$ cat config.mk
export PLATFORM = asap7
export DESIGN_NAME = fp32_div_issue
export DESIGN_NICKNAME = d
export VERILOG_FILES = /design/src/rtl/fp32_div_issue.sv
export SDC_FILE = /design/constraint.sdc
export NUM_CORES = 1
export LEC_CHECK = 0
export ABC_AREA = 1
export BUFFER_PORTS_ARGS = -buffer_cell BUFx4_ASAP7_75t_R
export CAP_MARGIN = 20
export CORE_MARGIN = 1.2
export CORE_UTILIZATION = 42
export CORNER = TC
export DETAILED_ROUTE_END_ITERATION = 10
export PLACE_DENSITY_LB_ADDON = 0.15
export SLEW_MARGIN = 10
export SYNTH_ARGS = -nofsm -noshare
export SYNTH_HDL_FRONTEND = slang
export SYNTH_SLANG_ARGS = --single-unit
export TNS_END_PERCENT = 50
$ cat constraint.sdc
# times in ps, capacitances in fF
create_clock -name clk_i -period 640 [get_ports clk_i]
set_input_delay 32 -clock clk_i [delete_from_list [all_inputs] [get_ports clk_i]]
set_output_delay 32 -clock clk_i [all_outputs]
set_load 1 [all_outputs]
$ cat src/rtl/fp32_div_issue.sv
// Issue stage in front of the iterative FP32 divider: classifies operands, resolves IEEE special
// cases locally, issues normal/normal pairs to the divider and supervises it with a watchdog.
module fp32_div_issue #(
    parameter int unsigned TIMEOUT_CYCLES = 64,
    parameter logic [31:0] QNAN           = 32'h7FC00000
) (
    input  logic        clk_i,
    input  logic        rst_i,
    input  logic [31:0] a_i,
    input  logic [31:0] b_i,
    input  logic        req_valid_i,
    output logic        req_ready_o,
    output logic [31:0] div_divident_o,
    output logic [31:0] div_divisor_o,
    output logic        div_start_o,
    input  logic        div_busy_i,
    input  logic        div_valid_i,
    input  logic [31:0] div_result_i,
    output logic        res_valid_o,
    input  logic        res_ready_i,
    output logic [31:0] result_o,
    output logic [3:0]  flags_o
);

    localparam int unsigned WdogW = $clog2(TIMEOUT_CYCLES) + 1;
    localparam logic [WdogW-1:0] WdogLast = WdogW'(TIMEOUT_CYCLES - 1);

    typedef enum logic [2:0] {StIdle, StClassify, StIssue, StWait, StDone} state_e;

    state_e            state_q, state_d;
    logic [31:0]       a_q, b_q;
    logic [31:0]       div_divident_q, div_divisor_q;
    logic [31:0]       result_q;
    logic [3:0]        flags_q;
    logic [WdogW-1:0]  wdog_q;

    // Exponent 0 covers denormals too: they are flushed to zero.
    logic a_zero, a_maxe, a_inf, a_nan, a_norm;
    logic b_zero, b_maxe, b_inf, b_nan, b_norm;
    logic sign;

    assign a_zero = (a_q[30:23] == 8'h00);
    assign a_maxe = (a_q[30:23] == 8'hFF);
    assign a_inf  = a_maxe && (a_q[22:0] == 23'h0);
    assign a_nan  = a_maxe && (a_q[22:0] != 23'h0);
    assign a_norm = !a_zero && !a_maxe;
    assign b_zero = (b_q[30:23] == 8'h00);
    assign b_maxe = (b_q[30:23] == 8'hFF);
    assign b_inf  = b_maxe && (b_q[22:0] == 23'h0);
    assign b_nan  = b_maxe && (b_q[22:0] != 23'h0);
    assign b_norm = !b_zero && !b_maxe;
    assign sign   = a_q[31] ^ b_q[31];

    logic        byp_hit;
    logic [31:0] byp_result;
    logic [3:0]  byp_flags;

    // Flags are {invalid, div_by_zero, timeout, bypass}; first matching case wins.
    always_comb begin
        byp_hit    = 1'b1;
        byp_result = 32'h0;
        byp_flags  = 4'b0001;
        if (a_nan || b_nan || (a_zero && b_zero) || (a_inf && b_inf)) begin
            byp_result = QNAN;
            byp_flags  = 4'b1001;
        end else if (a_norm && b_zero) begin
            byp_result = {sign, 8'hFF, 23'h0};
            byp_flags  = 4'b0101;
        end else if (a_inf) begin
            byp_result = {sign, 8'hFF, 23'h0};
        end else if (a_zero || b_inf) begin
            byp_result = {sign, 31'h0};
        end else begin
            byp_hit = 1'b0;
        end
    end

    always_ff @(posedge clk_i) begin
        if (rst_i) begin
            state_q <= StIdle;
        end else begin
            state_q <= state_d;
        end
    end

    always_comb begin
        state_d = state_q;
        unique case (state_q)
            StIdle:     if (req_valid_i) state_d = StClassify;
            StClassify: state_d = byp_hit ? StDone : StIssue;
            StIssue:    if (div_busy_i) state_d = StWait;
            StWait:     if (div_valid_i || (wdog_q == WdogLast)) state_d = StDone;
            StDone:     if (res_ready_i) state_d = StIdle;
            default:    state_d = StIdle;
        endcase
    end

    always_comb begin
        req_ready_o = (state_q == StIdle);
        div_start_o = (state_q == StIssue) && !div_busy_i;
        res_valid_o = (state_q == StDone);
    end

    always_ff @(posedge clk_i) begin
        if (rst_i) begin
            a_q            <= 32'h0;
            b_q            <= 32'h0;
            div_divident_q <= 32'h0;
            div_divisor_q  <= 32'h0;
            result_q       <= 32'h0;
            flags_q        <= 4'h0;
            wdog_q         <= '0;
        end else begin
            unique case (state_q)
                StIdle: begin
                    if (req_valid_i) begin
                        a_q <= a_i;
                        b_q <= b_i;
                    end
                end
                StClassify: begin
                    if (byp_hit) begin
                        result_q <= byp_result;
                        flags_q  <= byp_flags;
                    end else begin
                        div_divident_q <= a_q;
                        div_divisor_q  <= b_q;
                    end
                end
                StIssue: begin
                    if (div_busy_i) wdog_q <= '0;
                end
                StWait: begin
                    wdog_q <= wdog_q + 1'b1;
                    // A result arriving on the timeout cycle takes priority.
                    if (div_valid_i) begin
                        result_q <= div_result_i;
                        flags_q  <= 4'b0000;
                    end else if (wdog_q == WdogLast) begin
                        result_q <= QNAN;
                        flags_q  <= 4'b0010;
                    end
                end
                StDone: begin
                    if (res_ready_i) begin
                        div_divident_q <= 32'h0;
                        div_divisor_q  <= 32'h0;
                    end
                end
                default: ;
            endcase
        end
    end

    assign div_divident_o = div_divident_q;
    assign div_divisor_o  = div_divisor_q;
    assign result_o       = result_q;
    assign flags_o        = flags_q;

endmodule
Yosys cells after proc, flatten, opt, wreduce, memory -nomap -nowiden

Index checks and enable logic that the tools add are counted.

$add $sub $neg: 1
Equality and inequality tests: 14
Muxes and demuxes: 31
Bitwise logic cells: 1
Reductions and logical operators: 32

Operators by type and width:

| cell                | count |
|---|---|
| $mux 32             | 10 |
| $pmux 32 s2         | 3 |
| $logic_not 23->1    | 2 |
| $reduce_bool 23->1  | 2 |
| $mux 3              | 6 |
| $eq 8x8->1 const B  | 2 |
| $logic_not 8->1     | 2 |
| $mux 4              | 4 |
| $pmux 3 s5          | 1 |
| $pmux 7 s2          | 1 |
| $ne 2x2->1 const B  | 5 |
| $logic_and 1x1->1   | 9 |
| $pmux 4 s2          | 1 |
| $add 7x1->7 const B | 1 |
| $eq 7x6->1 const B  | 1 |
| $mux 7              | 1 |
| $eq 3x2->1 const B  | 2 |
| $reduce_and 3->1    | 2 |
| $reduce_bool 2->1   | 3 |
| $logic_or 1x1->1    | 5 |
| $mux 1              | 4 |
| $reduce_and 2->1    | 2 |
| $reduce_and 4->1    | 1 |
| $eq 3x1->1 const B  | 1 |
| 6 further kinds     | 8 |

Register bits after elaboration: 174
Input bits: 102
Output and inout port bits: 103
Word-level logic and storage cells: 87

Longest topological paths before layout

Gate-level depths: netlist (run 1).

Depth in word-level cells: 9
Mapped depth: 13
Gate-level depth less buffers: 11

Worst setup path before layout (run 1)

OpenSTA, ideal clock, no wires.

Kind: register to register
From: register b_q[16]
To: register result_q[24] (netlist: result_o[24])
Library setup time: 20.3 ps
Arrival: 300.7 ps
Required time: 619.7 ps
Slack: 318.9 ps
Cell stages (with the launch flop): 13
Buffers on the path: 1
Clock period less this slack: 321.1 ps
Path through: DFFHQNx1 -> NAND2x1 -> NOR2x1 -> NAND2x2 -> NOR2x2 -> AOI21x1 -> INVx1 -> NAND2x1 -> NOR2x1 -> AOI21x1 -> BUFx6f -> NOR2x1 -> NOR2x2

Word-level cells in the longest chain between the ends: 9
Elaborated cells between the ends (all ways): 18
Those cells by class: eq/ne: 1; mux: 7; reduce/logical: 10

RTL lines:

| what                              | line | RTL |
|---|---|---|
| from (decl)                       | 31   | `logic [31:0] a_q, b_q;` |
| from (signal assigned)            | 118  | `b_q <= b_i;` |
| $logic_not 23->1                  | 49   | `assign b_inf = b_maxe && (b_q[22:0] == 23'h0);` |
| $logic_and 1x1->1                 | 49   |  |
| $logic_or 1x1->1                  | 71   | `end else if (a_zero \|\| b_inf) begin` |
| $mux 1                            | 71   |  |
| $mux 1                            | 69   | `end else if (a_inf) begin` |
| $mux 1                            | 66   | `end else if (a_norm && b_zero) begin` |
| $mux 1                            | 63   | `if (a_nan \|\| b_nan \|\| (a_zero && b_zero) \|\| (a_inf && b_inf)) begin` |
| $ne 2x2->1 (no source line)       | n/a  |  |
| $reduce_and 3->1 (no source line) | n/a  |  |
| to (signal assigned)              | 123  | `result_q <= byp_result;` |
| to (signal assigned)              | 137  | `result_q <= div_result_i;` |
| to (decl)                         | 33   | `logic [31:0] result_q;` |

Parallel ways exist; a longest one is shown, timed or not. The select of a mux whose other input is x is not followed.
A chain may end at the register's enable or synchronous reset.

Final worst setup path (run 1)

From: register b_q[28]
To: register result_q[20] (netlist: result_o[20])

Word-level cells in the longest chain between the ends: 9
Elaborated cells between the ends (all ways): 21
Those cells by class: eq/ne: 2; mux: 8; reduce/logical: 11

RTL lines:

| what                              | line | RTL |
|---|---|---|
| $eq 8x8->1                        | 48   | `assign b_maxe = (b_q[30:23] == 8'hFF);` |
| $logic_and 1x1->1                 | 49   |  |
| $logic_or 1x1->1                  | 71   |  |
| $mux 1                            | 71   |  |
| $mux 1                            | 69   |  |
| $mux 1                            | 66   |  |
| $mux 1                            | 63   |  |
| $ne 2x2->1 (no source line)       | n/a  |  |
| $reduce_and 3->1 (no source line) | n/a  |  |

Parallel ways exist; a longest one is shown, timed or not. The select of a mux whose other input is x is not followed.

==> results.toml, run 1 <==
[status]
status = "finished clean"

[clock_tree]
clkTransAtPathRegs_ps = 19
postCtsSetupBuffers = 0
cts_tree = "built"
numCtsBuffers = 17
h-tree-depth = 4
cts_buffer_depth = 2
cts_sinks = 174
clk_latency_ps = 88
root_buffer = "BUFx4"

[final_layout]
utilization_pct = 57.7
layout-drive-gt1-share_pct = 38.8
diodes = 0
final_nets = 1446
area_growth_syn_to_layout_pct = 33.6
fin_area_um2 = 165
final_cell_mix = "205 x NAND2x1, 205 x BUFx4, 177 x BUFx2"

[floorplanning]
start_util_pct = 43.2
core_region_area_um2 = 286
dieArea_um2 = 382
chipHeight_um = 19.5
ioPinCount = 205
rows = 62
die_w_um = 19.5

[global_route]
grt_overflow = 0
grt_max_degree = 129
grt_pass1_vias = 8762
grt_pass1_wl_mm = 4.36
grt_use_total_pct = 8.74

[drt]
ant_nets = 0
vias = 9307
viasPerCell = 6.28
initialDrtViolationCount = 153
first_pass_iters = 3
drt-total-wl_mm = 2.78
drcViolationCount = 0
routedWlPerCell_um = 1.87

[timing]
tightest_slew_ps = 300
fin_skew_ps = 7.99
min_period_ps = 439
drv_slew = 0
max_freq_mhz = 2280
finalHoldViolCount = 0
tns_ps = 0
rsz0062_at_grt = "false"
setup_viol = 0
finalCritPeriodShare_pct = 68.7
max_slew_margin_pct = 6.25

[synth]
yosysUniqueCellTypes = 24
ys_ff_latch = 174
netlist_instances = 999
yosysWarnings = 1
netlist_area_um2 = 123
synth_fp_nets = 1101
yosysSeqAreaShare_pct = 41.1
syn_area_per_cell_um2 = 0.123

[worst_setup_path]
cp-end-kind = "register"
start_kind = "register"
cp_max_fo = 34
max_stage_delay_ps = 96
required_ps = 720
slowest_stage = "NAND3x1"
crit_type = "reg -> reg"
cp.buffers_inverters = 3
crit_arrival_ps = 520
path_delay_family = "simple AND/OR/NAND/NOR gates"
crit_chain = "NOR2x1 > AND3x1 > NAND2x1 > INVx1 > AOI21x1 > NAND3x1 > OAI21x1 > BUFx3 > NAND2x1 > AOI21x1 > BUFx2"

[power]
power.density_mw_per_mm2 = 9020
power_leakage_nw = 158
peakVddDrop_mv = 2.98

[min_path]
min_path_type = "in -> reg"

[placement]
hpwl_mm = 1.85
placed_cell_area_um2 = 144
routabilityCongestion = 0.522
port_buffers = 204

[run]
maxCapViolations = 0
synth_stat cells:
library cell    n  share of area, %
AND2x2          8              0.57
AND3x1         10              0.71
AO21x1          3              0.21
AOI21x1        97               9.2
BUFx2          52               3.1
BUFx3           4              0.28
BUFx4f          2              0.19
BUFx6f          7              0.83
DFFHQNx1      174                41
INVx1         156               5.5
INVx2           2             0.095
INVx3           1             0.059
NAND2x1       205                15
NAND2x2         7              0.83
NAND3x1         2              0.26
NOR2x1         55               3.9
NOR2x2         11               1.3
NOR3x1          6              0.78
OA211x2        66               6.2
OA21x2          7              0.58
OAI21x1        39               3.7
OR2x2           1             0.071
OR3x1          83               5.9
OR4x1           1             0.083
power by group:
group / switching, mW / internal (mW)
Sequential: 0.0601 / 0.456
Clock: 0.142 / 0.214
Combinational: 0.356 / 0.258
Total: 0.558 / 0.928
cell type report:
cell class | count | area (um2)
sequential | 174 | 50.7
clock inverter | 8 | 2.07
multi-input combinational | 601 | 60.2
tap | 124 | 3.62
timing repair buffer | 391 | 35.0
fill | 1519 | 121
clock buffer | 24 | 6.07
inverter | 159 | 7.03
kinds of logic (layout without fill, tap and decap cells):
| kind of cell | count (synthesis) | in the layout | synth area share (%) |
|---|---|---|---|
| simple gates | 389 | 389 | 28.9 |
| buf+inv | 224 | 582 | 10.1 |
| compound gates | 212 | 212 | 19.9 |
| flops | 174 | 174 | 41.1 |
tightest hold or removal path, cell delays in order:
cell and delay, ps:
BUFx2 15, BUFx4 24, INVx1 8, OR3x1 16
AOI21x1 9
registers in the layout, summed over array words and instances, names as in the netlist:
register / cells
a_q: 32
state_q: 3
result_o: 32
div_divident_o: 32
b_q: 32
flags_o: 4
div_divisor_o: 32
wdog_q: 7
final timing paths:
kind	start	end	slack, ps	cells after the start
worst max-delay path	b_q[28]	result_o[20]	201	11
worst min-delay path	div_result_i[19]	result_o[19]	5	5
worst max register to register	b_q[28]	result_o[20]	201	11
worst min register to register	result_o[22]	result_o[22]	63	3
what timing repair did:
item	4_1_cts	5_1_grt
resized for setup	0	0
hold buffers	143	33
endpoints found under the setup margin	0	0
endpoints found under the hold margin	108	33
through the flow:
step | total power [mW] | worst slack [ps] | instances | hold slack, ps
floorplan | 1.03 | 319 | 999 | 50.9
global placement | 1.12 | 224 | 1272 | 63.4
detailed placement | 1.12 | 223 | 1272 | 63.5
CTS | 1.49 | 204 | 1447 | 0.101
global route | 1.54 | 178 | 1481 | 1.09
finish | 1.49 | 201 | 1481 | 4.68
metal layers:
layer  vias to the layer above  GRT usage (%)  wire, um
M6                           0              0         0
M4                         129           2.88       180
M5                           0           2.55       114
M3                         382           17.4      1340
M2                        4941           19.8      1140
M1                        3855              -         -
M7                           -              0         0
No activity file was read; power rests on OpenSTA's default activity.
==> run 2, diff against run 1 <==
Clock period 640 ps to 390 ps, I/O delays scaled along.
==> results.toml, run 2 (synthesized netlist as in run 1, its figures left out) <==
[status]
status = "finished clean"

[clock_tree]
numCtsBuffers = 17
cts_tree = "built"
cts_sinks = 174
clkTransAtPathRegs_ps = 19
cts_buffer_depth = 2
clk_latency_ps = 86
root_buffer = "BUFx4"
h-tree-depth = 4

[power]
power_frac_comb_pct = 42.9
sequentialPowerShare_pct = 35.7
peakVddDrop_mv = 5.38
p_int_mw = 1.46
p_switching_uw = 910
power_leakage_nw = 160
power.density_mw_per_mm2 = 14300
switching_share_pct = 38.4
power_mw = 2.37
p_clk_share_pct = 21.4

[floorplanning]
core_region_area_um2 = 286
chipHeight_um = 19.5
die_w_um = 19.5
start_util_pct = 43.2
ioPinCount = 205
dieArea_um2 = 382
rows = 62

[worst_setup_path]
cp_max_fo = 18
r2r_start = "b_q[6]"
cp-startpoint = "b_q[6]"
crit_arrival_ps = 431
start_kind = "register"
r2r_end = "result_o[16]"
crit_type = "reg -> reg"
reg2reg_depth = 13
crit_end = "result_o[16]"
required_ps = 462
r2r_setup_slack_ps = 32
cp-end-kind = "register"

[global_route]
grt_pass1_vias = 9214
grt_use_total_pct = 8.97
grt_max_degree = 65
grt_overflow = 0
grt_pass1_wl_mm = 4.52

[drt]
ant_nets = 0
drt-total-wl_mm = 2.79
viasPerCell = 6.29
routedWlPerCell_um = 1.84
initialDrtViolationCount = 186
first_pass_iters = 4
drcViolationCount = 0
vias = 9524

[timing]
setup_viol = 0
rsz0062_at_grt = "false"
max_freq_mhz = 2790
tightest_slew_ps = 190
fin_skew_ps = 6.82
min_period_ps = 358
tns_ps = 0
max_slew_margin_pct = 40.6
finalCritPeriodShare_pct = 91.9
drv_slew = 0
finalHoldViolCount = 0
holdWs_ps = 3.14

[final_layout]
fillers = 1534
fin_area_um2 = 166
area_growth_syn_to_layout_pct = 34.7
final_cell_mix = "205 x NAND2x1, 205 x BUFx4, 205 x BUFx2"
final_nets = 1481
layout-drive-gt1-share_pct = 40.3
diodes = 0
final_cells = 1515

[placement]
dp.cells = 1280
port_buffers = 204
routabilityCongestion = 0.519
hpwl_mm = 1.91
placed_cell_area_um2 = 145

[run]
maxCapViolations = 0

[min_path]
min_path_type = "in -> reg"
==> run 2: changes by cell type in the layout (fill, tap and decap cells not counted), sizes merged <==
cell	delta
BUF	+33
INV	+2
CKINVDC	-1
==> run 2: per-layer routing <==
layer | share of wire [%] | GRT usage, % | vias up | wire [um]
M1 | - | - | 3924 | -
M2 | 42 | 21.0 | 5024 | 1170
M3 | 48 | 17.8 | 448 | 1330
M4 | 6.5 | 2.27 | 128 | 182
M5 | 4.1 | 2.71 | 0 | 114
M6 | 0 | 0 | 0 | 0
M7 | 0 | 0 | - | 0
==> run 2: area by class of cell <==
cell class / count / area [um2] / share of cell area (%)
Clock buffer: 22 / 4.96 / 2.98
Clock inverter: 9 / 1.82 / 1.10
Inverter: 159 / 7.03 / 4.23
Tap cell: 124 / 3.62 / 2.18
Multi-Input combinational cell: 601 / 60.2 / 36.2
Sequential cell: 174 / 50.7 / 30.5
Timing Repair Buffer: 426 / 37.8 / 22.8
==> run 2: worst max-delay path, stage by stage (launching register included) <==
cell	delay [ps]
DFFHQNx1	63
NAND2x1	22
NOR2x1	15
NAND2x1	25
INVx2	17
NAND2x2	18
NOR2x1	15
NAND2x1	20
NAND2x2	14
OAI21x1	36
BUFx6f	39
NAND2x1	15
AOI21x1	13
BUFx2	22
==> run 2: worst min-delay path by stage <==
stage	start	endpoint	cells after the start
floorplan	div_result_i[0]	result_o[0]	3
detailed placement	a_i[0]	a_q[0]	2
global placement	a_i[0]	a_q[0]	2
global route	div_result_i[26]	result_o[26]	6
CTS	div_result_i[26]	result_o[26]	6
finish	div_result_i[26]	result_o[26]	6
==> run 2: what timing repair did <==
action | CTS | global route
hold buffers | 203 | 1
gates resized for setup | 0 | 0
endpoints found under the hold margin | 113 | 1
setup buffers | 0 | 0
==> run 2: power by group through the flow <==
stage               clock, mW  sequential, mW  combinational, mW
global route            0.528           0.854               1.08
finish                  0.508           0.846               1.02
floorplan                   0           0.858              0.826
CTS                     0.514           0.848               1.03
global placement            0           0.868              0.988
detailed placement          0           0.868              0.988
==> run 2: metrics by stage <==
stage | setup slack [ps] | utilization (%)
2_1_floorplan | 68.9 | -
3_3_place_gp | 46.6 | 50.6
3_5_place_dp | 44.1 | 50.6
4_1_cts | 31.5 | 58.2
5_1_grt | 13.3 | 58.2
6_report | 31.8 | 58.2
==> run 3, diff against run 2 <==
Settings changed: CORE_MARGIN 1.2 to not set.
==> results.toml, run 3 (synthesized netlist as in run 1, its figures left out) <==
[status]
status = "finished clean"

[global_route]
grt_max_degree = 70
grt_use_total_pct = 9.29
grt_pass1_vias = 9070
grt_overflow = 0
grt_pass1_wl_mm = 4.42

[final_layout]
seqCellArea_um2 = 50.7
diodes = 0
fin_area_um2 = 166
layout-drive-gt1-share_pct = 40.1
multiInputGateArea_um2 = 60.2
final_nets = 1474
fillers = 1617
area_growth_syn_to_layout_pct = 34.5
final_cells = 1511
final_cell_mix = "205 x NAND2x1, 205 x BUFx4, 198 x BUFx2"

[timing]
max_slew_margin_pct = 36.2
holdWs_ps = 2.22
max_freq_mhz = 2750
tightest_slew_ps = 204
min_period_ps = 364
tns_ps = 0
drv_slew = 0
fin_skew_ps = 7.57
finalCritPeriodShare_pct = 93.2
setup_viol = 0
rsz0062_at_grt = "false"
finalHoldViolCount = 0

[worst_setup_path]
crit_arrival_ps = 437
crit_type = "reg -> reg"
cp-end-kind = "register"
r2r_setup_slack_ps = 26
required_ps = 463
start_kind = "register"
cp_max_fo = 33

[clock_tree]
clkTransAtPathRegs_ps = 20
cts_sinks = 174
cts_buffer_depth = 2
h-tree-depth = 4
numCtsBuffers = 17
clk_latency_ps = 89
root_buffer = "BUFx4"
cts_tree = "built"

[power]
power_mw = 2.35
peakVddDrop_mv = 6.61
power_leakage_nw = 158
power.density_mw_per_mm2 = 14200

[floorplanning]
start_util_pct = 42.5
ioPinCount = 205
core_region_area_um2 = 290
rows = 63
chipHeight_um = 19.1
die_w_um = 19.1
dieArea_um2 = 366

[drt]
routedWlPerCell_um = 1.83
drt-total-wl_mm = 2.77
initialDrtViolationCount = 160
viasPerCell = 6.24
drcViolationCount = 0
vias = 9426
ant_nets = 0
first_pass_iters = 3

[min_path]
min_path_type = "in -> reg"

[run]
maxCapViolations = 0

[placement]
port_buffers = 204
routabilityCongestion = 0.530
hpwl_mm = 1.84
dp.cells = 1281
placed_cell_area_um2 = 145
[run 3: cell count changes in the layout (fill, tap and decap cells not counted)]
cell / change
INVx8: +2
BUFx2: -7
INVx5: -1
INVx3: +1
CKINVDCx5p33: -1
CKINVDCx6p67: +1
BUFx24: -1
CKINVDCx10: +2
BUFx6f: -1
BUFx10: -1
[run 3: worst paths after layout]
check / to / cells past startpoint / from
worst max register to register: result_o[19] / 13 / b_q[4]
worst min-delay path: result_o[28] / 6 / div_result_i[28]
worst min register to register: result_o[22] / 3 / result_o[22]
worst max-delay path: result_o[19] / 13 / b_q[4]
[run 3: report_power, final]
part	switching (mW)	total, mW	internal (mW)	leakage [nW]
clock	0.242	0.485	0.242	8.21
combinational	0.589	1.02	0.433	111
sequential	0.0996	0.847	0.747	38.6
total	0.931	2.35	1.42	158
[run 3: worst max-delay path, cell delays in order (launching register included)]
cell,delay [ps]
DFFHQNx1,63
NAND2x1,21
NOR2x1,15
NAND2x1,26
INVx2,19
NAND2x2,18
NOR2x1,16
NAND2x1,21
NAND2x2,14
OAI21x1,20
BUFx6f,37
NAND2x1,19
AOI21x1,16
BUFx2,22
[run 3: what timing repair did]
action	CTS	global route
hold endpoints to repair	108	6
hold buffers	192	6
gates resized for setup	0	0
setup buffers	0	0
[run 3: cell type report]
class / count / share of cell area (%)
repair buffers: 419 / 22.6
multi-input cells: 601 / 36.3
clock inverters: 13 / 1.70
flip-flops and latches: 174 / 30.6
inverters: 159 / 4.23
clock buffers: 19 / 2.42
well taps: 126 / 2.21
[run 3: per-layer routing]
| layer | wire [um] | up-vias | track usage, % | part of all wire [%] |
|---|---|---|---|---|
| M1 | - | 3911 | - | - |
| M2 | 1160 | 4971 | 21.8 | 42 |
| M3 | 1300 | 416 | 18.2 | 47 |
| M4 | 208 | 128 | 2.90 | 7.5 |
| M5 | 101 | 0 | 2.48 | 3.6 |
| M6 | 0 | 0 | 0 | 0 |
| M7 | 0 | - | 0 | 0 |
[run 3: per-stage QoR]
step                setup slack, ps  util, %
CTS                            29.2     57.0
floorplan                      68.9        -
global placement               45.1     49.9
finish                         26.4     57.2
detailed placement             41.6     49.9
global route                   13.2     57.2
